**config.mk**
```make
export PLATFORM = asap7
export DESIGN_NAME = bitserial_addsub
export DESIGN_NICKNAME = d
export VERILOG_FILES = /design/src/rtl/bitserial_addsub.sv
export SDC_FILE = /design/constraint.sdc
export NUM_CORES = 1
export LEC_CHECK = 0
export BUFFER_PORTS_ARGS = -buffer_cell BUFx2_ASAP7_75t_R
export CORE_UTILIZATION = 30
export CORNER = BC
export DETAILED_ROUTE_END_ITERATION = 10
export GPL_TIMING_DRIVEN = 1
export PLACE_DENSITY = 0.61
export SYNTH_ARGS = -nofsm -noshare
export SYNTH_HDL_FRONTEND = slang
export SYNTH_SLANG_ARGS = --single-unit
```
**constraint.sdc**
```tcl
# times in ps, capacitances in fF
create_clock -name clk -period 174 [get_ports clk]
set_input_delay 17.4 -clock clk [delete_from_list [all_inputs] [get_ports clk]]
set_output_delay 17.4 -clock clk [all_outputs]
set_load 2 [all_outputs]
```
**src/rtl/bitserial_addsub.sv**
```systemverilog
// bitserial_addsub: LSB-first bit-serial adder/subtractor using one full-adder slice and a carry flip-flop.
// Ports:
//   clk    - rising-edge clock
//   reset  - synchronous active-high reset; aborts any operation in progress
//   start  - begin an operation (accepted only while idle)
//   sub    - 0 = A+B+Cin, 1 = A-B-Cin; sampled with start
//   A, B   - WIDTH-bit operands; sampled with start
//   Cin    - carry-in (add) or borrow-in (subtract); sampled with start
//   busy   - high from the accepting edge until the done cycle ends
//   done   - one-cycle pulse when sum/Cout/ovf take a new result
//   sum    - registered result, held until the next done
//   Cout   - raw carry out of the MSB stage (subtract: 1 = no borrow)
//   ovf    - two's-complement overflow of the last result
module bitserial_addsub #(
    parameter int WIDTH = 8
) (
    input  logic             clk,
    input  logic             reset,
    input  logic             start,
    input  logic             sub,
    input  logic [WIDTH-1:0] A,
    input  logic [WIDTH-1:0] B,
    input  logic             Cin,
    output logic             busy,
    output logic             done,
    output logic [WIDTH-1:0] sum,
    output logic             Cout,
    output logic             ovf
);
    localparam int CW = (WIDTH > 1) ? $clog2(WIDTH) : 1;

    typedef enum logic [1:0] {IDLE, SHIFT, DONE} state_t;

    state_t           state;
    logic [WIDTH-1:0] op_a;
    logic [WIDTH-1:0] op_b;
    logic [WIDTH-1:0] acc;
    logic             carry;
    logic [CW-1:0]    count;
    logic             s_bit;
    logic             c_next;

    assign s_bit  = op_a[0] ^ op_b[0] ^ carry;
    assign c_next = (op_a[0] & op_b[0]) | (carry & (op_a[0] ^ op_b[0]));

    always_ff @(posedge clk) begin
        if (reset) begin
            state <= IDLE;
            op_a  <= '0;
            op_b  <= '0;
            acc   <= '0;
            carry <= 1'b0;
            count <= '0;
            busy  <= 1'b0;
            done  <= 1'b0;
            sum   <= '0;
            Cout  <= 1'b0;
            ovf   <= 1'b0;
        end else begin
            case (state)
                IDLE: if (start) begin
                    // subtraction is A + ~B + ~Cin
                    op_a  <= A;
                    op_b  <= sub ? ~B : B;
                    carry <= sub ? ~Cin : Cin;
                    count <= '0;
                    busy  <= 1'b1;
                    state <= SHIFT;
                end
                SHIFT: begin
                    acc   <= {s_bit, acc[WIDTH-1:1]};
                    op_a  <= op_a >> 1;
                    op_b  <= op_b >> 1;
                    carry <= c_next;
                    count <= count + CW'(1);
                    if (count == CW'(WIDTH - 1)) begin
                        // carry still holds the carry into the MSB here
                        sum   <= {s_bit, acc[WIDTH-1:1]};
                        Cout  <= c_next;
                        ovf   <= carry ^ c_next;
                        done  <= 1'b1;
                        state <= DONE;
                    end
                end
                DONE: begin
                    done  <= 1'b0;
                    busy  <= 1'b0;
                    state <= IDLE;
                end
                default: state <= IDLE;
            endcase
        end
    end
endmodule

```
==> run_results.csv, run 1 <==
group,metric,value,unit
placed_design,dp_cells,283,
cts,cts_tree,"done",
cts,cts_max_path_buffers,2,
logic_synthesis,synth_top_cell_by_area,"DFFHQNx1",
logic_synthesis,seq_area_frac_synth,43.73,%
logic_synthesis,synth_nets,212,
cts,cts_root_buf,"BUFx2",
power_and_ir_drop,irDropWorstVdd,4.612,mV
grt,grt_pass1_wl,695,µm
logic_synthesis,synthTopCellsByArea,"DFFHQNx1 (44%), NAND2x1 (8.0%), OA211x2 (7.7%)",
sta,relSlewSlack,69.70,%
logic_synthesis,syn_inst,190,
sta,final-setup-viol-count,0,
routing,drtAntennaViolNets,0,
logic_synthesis,synthFlopType,"DFFHQNx1",
logic_synthesis,synth_warnings,1,
routing,drc,0,
cts,cts_resized,0,
floorplanning,die_area,133.3,µm²
sta,layout_setup_ws,17.90,ps
outcome,status,"finished, final reports clean",
floorplanning,die_x,11.55,µm
setup_path,end_kind,"flop",
placed_design,hpwl,300.8,µm
sta,fin_crit,156.1,ps
sta,max_freq,6406,MHz
sta,fin_tns_setup,0,ps
logic_synthesis,async_flop_share,0,%
logic_synthesis,synth_seq_cells,41,
placed_design,portBuffers,32,
setup_path,critPathMaxFanout,3,
routing,drtIter0Drc,70,
setup_path,required,206,ps
sta,worstMarginPinSlew,96.95,ps
setup_path,cp.arrival,188,ps
sta,finalCritPeriodShare,89.71,%
grt,gr-total-overflow,0,
logic_synthesis,synth_top_area_share,43.73,%
routing,avgRoutedWirePerCell,1.389,µm
floorplanning,core,89.81,µm²
cts,cts.clk_slew.worst_paths,33,ps
final_layout,diodes,0,
flow_run,drv_cap,0,
cts,cts.htree.levels,2,
cts,cts_setup_buffers,0,
placed_design,place_congestion,0.4967,
floorplanning,die_height,11.55,µm
routing,num_vias,1684,
final_layout,layoutNonFillerInstCount,298,
final_layout,fillers,455,
cts,clock_latency,41,ps
routing,drt_wl_total,414,µm
grt,grt_pass1_vias,1601,
final_layout,layout_common_cells,"BUFx2 (44), DFFHQNx1 (41), INVx1 (25), NAND2x1 (25), OA211x2 (18)",
power_and_ir_drop,p_per_area,22150,nW/µm²
floorplanning,ios,33,
cts,cts.sinks,41,
logic_synthesis,synth_cell_types,24,
cts,numCtsBuffers,5,
final_layout,layout_commonest_cell,"BUFx2",
routing,vias_per_cell,5.651,
power_and_ir_drop,power,0.0007128,W
sta,drv_slew,0,
final_layout,post_route_cells_drive_above_1_share,42.98,%
power_and_ir_drop,p_leak,18.61,nW
sta,holdWs,1.896,ps
floorplanning,start_util,30.44,%
setup_path,cp-start-kind,"flop",
hold_path,hp-class,"in2reg",
placed_design,pre_cts_ws,13.79,ps
logic_synthesis,synth_area,27.34,µm²
grt,grt_use_total,3.933,%
final_layout,area_growth,17.71,%
floorplanning,core.rowCount,35,
sta,hold_violations,0,
routing,dr.pass1.iters,3,
final_layout,nNetsFinal,249,
sta,rsz0062_at_grt,"no",
setup_path,crit_type,"reg2reg",
logic_synthesis,syn_avg_cell_area,0.1439,µm²
grt,grt_max_degree,24,
sta,skew,3.910,ps
[sequential cells by signal, indices dropped and copies added (netlist names)]
signal and count:
Cout 1, op_a 8, carry 1, acc 7, op_b 8, busy 1, sum 8, done 1
state 2, count 3, ovf 1
[cell type report]
cell class	count	area, µm²	area share (%)
Timing Repair Buffer	44	3.455	10.74
Clock inverter	3	0.2624	0.8156
Sequential cell	41	11.96	37.15
Clock buffer	5	0.3645	1.133
Tap cell	70	2.041	6.343
Multi-Input combinational cell	109	12.92	40.15
Inverter	26	1.181	3.670
[stage by stage]
stage / area [µm²] / utilization, %
after floorplan: 27.34 / -
after global placement: 31.04 / 34.56
after detailed placement: 31.04 / 34.56
after CTS: 32.18 / 35.83
after global routing: 32.18 / 35.83
final: 32.18 / 35.83
[cells by family (layout without fill, tap and decap cells)]
kind of cell / after synthesis / count (layout) / synth area share [%]
compound gates: 60 / 60 / 28.16
fa+ha+maj: 1 / 1 / 0.7467
buf+inv: 40 / 78 / 9.013
simple gates: 38 / 38 / 12.48
flops: 41 / 41 / 43.73
xor+xnor: 10 / 10 / 5.867
[report_power, final]
group / internal, W / total [W] / switching [W]
combinational: 0.0000662 / 0.000128 / 0.0000621
clock: 0.0000518 / 0.000184 / 0.000132
sequential: 0.000382 / 0.000401 / 0.0000184
total: 0.000500 / 0.000713 / 0.000212
[path summary, 6_finish.rpt]
kind / from / endpoint / slack [ps] / cells after the start
hold reg to reg: op_b[4]$_SDFFE_PP0P_ / op_b[4]$_SDFFE_PP0P_ / 36 / 1
setup reg to reg: op_a[0]$_SDFFE_PP0P_ / sum[7]$_SDFFE_PP0P_ / 18 / 4
hold / removal: A[6] / op_a[6]$_SDFFE_PP0P_ / 2 / 4
setup / recovery: op_a[0]$_SDFFE_PP0P_ / sum[7]$_SDFFE_PP0P_ / 18 / 4
[per-layer routing]
layer	global-route usage (%)	vias to the layer above	wire length, µm
M6	0	0	0
M1	-	719	-
M5	1.324	0	12
M7	0	-	0
M3	6.700	58	178
M2	9.488	890	189
M4	1.932	17	33
[cell usage after synthesis (4+ instances only)]
cell      instances
AND2x2            4
OA211x2          18
INVx1            25
AOI21x1          10
NAND2x1          25
AOI221x1          6
XNOR2x2           9
BUFx2             8
AO221x1           9
OA21x2           12
DFFHQNx1         41
[worst max-delay path, cell delays in order (launching register included)]
cell and delay [ps]:
DFFHQNx1 46, INVx1 13, FAx1 51, NAND2x1 16
OA211x2 21
[repair_timing]
item | in CTS | in global routing
endpoints found under the setup margin | 0 | 0
hold buffers | 7 | 0
hold endpoints to repair | 7 | 0
Power figures use the tool's default switching activity.
==> inputs of run 2 (changes only) <==
- CORE_ASPECT_RATIO: default -> 0.7
- CORE_UTILIZATION: 30 -> 56
- PLACE_DENSITY: 0.61 -> 0.92
==> run 2 against run 1 <==
Worst hold slack better by 2.6 ps. First-iteration DRC count is 54% lower. Core utilization is 31 points higher. Die area is 39% lower. Critical path depth stayed put. Sequential power hardly changed.
==> run_results.csv, run 2 (same netlist as run 1, synthesis figures left out) <==
group,metric,value,unit
sta,drv_slew,0,
final_layout,reg_top3,"op_a: 8 flops, op_b: 8 flops, sum: 8 flops",
power_and_ir_drop,p_leak,18.81,nW
routing,vias_per_cell,6.364,
grt,grt_pass1_wl,719,µm
cts,cts_tree,"done",
floorplanning,core,47.15,µm²
final_layout,layout_commonest_cell,"BUFx2",
final_layout,diodes,0,
grt,gr-total-overflow,0,
cts,cts_max_path_buffers,2,
routing,drtIter0Drc,32,
power_and_ir_drop,pwr-share-clk,29.2,%
power_and_ir_drop,irDropWorstVdd,7.052,mV
setup_path,ff2ff_path_depth,4,
floorplanning,start_util,57.98,%
final_layout,layout_common_cells,"BUFx2 (44), DFFHQNx1 (41), INVx1 (25), NAND2x1 (25), OA211x2 (18)",
sta,hold_violations,0,
power_and_ir_drop,p_sw,0.0002031,W
cts,numCtsBuffers,5,
routing,num_vias,1731,
routing,drt_wl_total,418,µm
sta,relSlewSlack,69.65,%
cts,cts_resized,0,
power_and_ir_drop,internal_power,0.0005456,W
placed_design,hpwl,307.2,µm
sta,worstMarginPinSlew,97.13,ps
routing,wl_m3,191,µm
cts,cts.htree.levels,2,
sta,skew,4.237,ps
routing,dr.pass1.iters,4,
setup_path,end_kind,"flop",
sta,final-setup-viol-count,0,
setup_path,crit_type,"reg2reg",
floorplanning,die_x,10.35,µm
routing,drtAntennaViolNets,0,
sta,finalCritPeriodShare,89.52,%
placed_design,portBuffers,32,
cts,cts_root_buf,"BUFx2",
floorplanning,ios,33,
sta,fin_tns_setup,0,ps
final_layout,area_growth,15.63,%
power_and_ir_drop,p_per_area,23690,nW/µm²
setup_path,cp-start-kind,"flop",
floorplanning,core.rowCount,21,
grt,grt_use_total,6.832,%
grt,grt_max_degree,24,
cts,cts.sinks,41,
final_layout,fillers,244,
setup_path,cp.arrival,190,ps
floorplanning,die_height,7.845,µm
routing,avgRoutedWirePerCell,1.537,µm
floorplanning,die_area,81.20,µm²
sta,rsz0062_at_grt,"no",
routing,wl_m2,180,µm
cts,cts.clk_slew.worst_paths,29,ps
sta,max_freq,6420,MHz
power_and_ir_drop,combPwrFrac,17.2,%
hold_path,holdPathStages,4,
routing,dr_wl_m4,34,µm
hold_path,hp-class,"in2reg",
final_layout,nNetsFinal,251,
outcome,status,"finished, final reports clean",
setup_path,critPathMaxFanout,3,
final_layout,final_util,67.04,%
grt,grt_pass1_vias,1699,
flow_run,drv_cap,0,
placed_design,place_congestion,0.4931,
sta,fin_crit,155.8,ps
power_and_ir_drop,p_sw_share,27.13,%
routing,drc,0,
final_layout,post_route_cells_drive_above_1_share,43.48,%
setup_path,required,208,ps
power_and_ir_drop,seqPwrFrac,53.5,%
power_and_ir_drop,power,0.0007487,W
cts,clock_latency,40,ps
==> run 2: changes by cell type in the layout (fill, tap and decap cells not counted), sizes merged <==
| cell | before | now |
|---|---|---|
| BUF | 49 | 53 |
| INV | 29 | 27 |
==> run 2: layout make-up <==
cell class	instances	area, µm²	share of cell area, %
clock buffer	7	0.7144	2.260
inverter	26	1.181	3.736
tap	42	1.225	3.875
timing repair buffer	46	3.514	11.12
sequential	41	11.96	37.82
clock inverter	1	0.1021	0.3229
multi-input combinational	109	12.92	40.87
==> run 2: routing by layer <==
metal	global-route usage, %	share of wire, %	vias to the layer above
M7	0	0	-
M6	0	0	0
M2	15.22	43	912
M1	-	-	723
M5	1.917	2.6	0
M3	13.14	46	80
M4	3.235	8.1	16
==> run 2: timing repair <==
action                                  CTS  global route
setup buffers                             0             0
hold buffers                              7             0
endpoints found under the setup margin    0             0
endpoints found under the hold margin     7             0
==> run 2: path summary, 6_finish.rpt <==
kind | from | to | slack (ps)
setup / recovery | carry$_SDFFE_PP0P_ | sum[7]$_SDFFE_PP0P_ | 18
hold / removal | A[6] | op_a[6]$_SDFFE_PP0P_ | 4
setup reg to reg | carry$_SDFFE_PP0P_ | sum[7]$_SDFFE_PP0P_ | 18
hold reg to reg | op_b[4]$_SDFFE_PP0P_ | op_b[4]$_SDFFE_PP0P_ | 36
==> run 2: worst max-delay path, stage by stage, from the launching register on <==
cell      delay [ps]
DFFHQNx1          50
INVx1             13
FAx1              50
NAND2x1           16
OA211x2           21
==> run 2: power groups by stage <==
| stage | Combinational [W] | Sequential (W) | Clock (W) |
|---|---|---|---|
| 3_5_place_dp | 0.000125 | 0.000414 | 0 |
| 3_3_place_gp | 0.000124 | 0.000414 | 0 |
| 4_1_cts | 0.000129 | 0.000401 | 0.000220 |
| 2_1_floorplan | 0.000108 | 0.000413 | 0 |
| 6_report | 0.000129 | 0.000401 | 0.000219 |
| 5_1_grt | 0.000135 | 0.000402 | 0.000230 |
==> run 2: per-stage QoR <==
| stage | setup slack (ps) | hold WS (ps) | cell area (µm²) | std cells |
|---|---|---|---|---|
| finish | 18.23 | 4.455 | 31.61 | 272 |
| global route | 13.34 | 2.739 | 31.61 | 272 |
| CTS | 18.27 | 4.437 | 31.61 | 272 |
| detailed placement | 16.03 | 35.69 | 30.28 | 257 |
| global placement | 21.15 | 35.38 | 30.28 | 257 |
| floorplan | 19.51 | 25.63 | 27.34 | 190 |
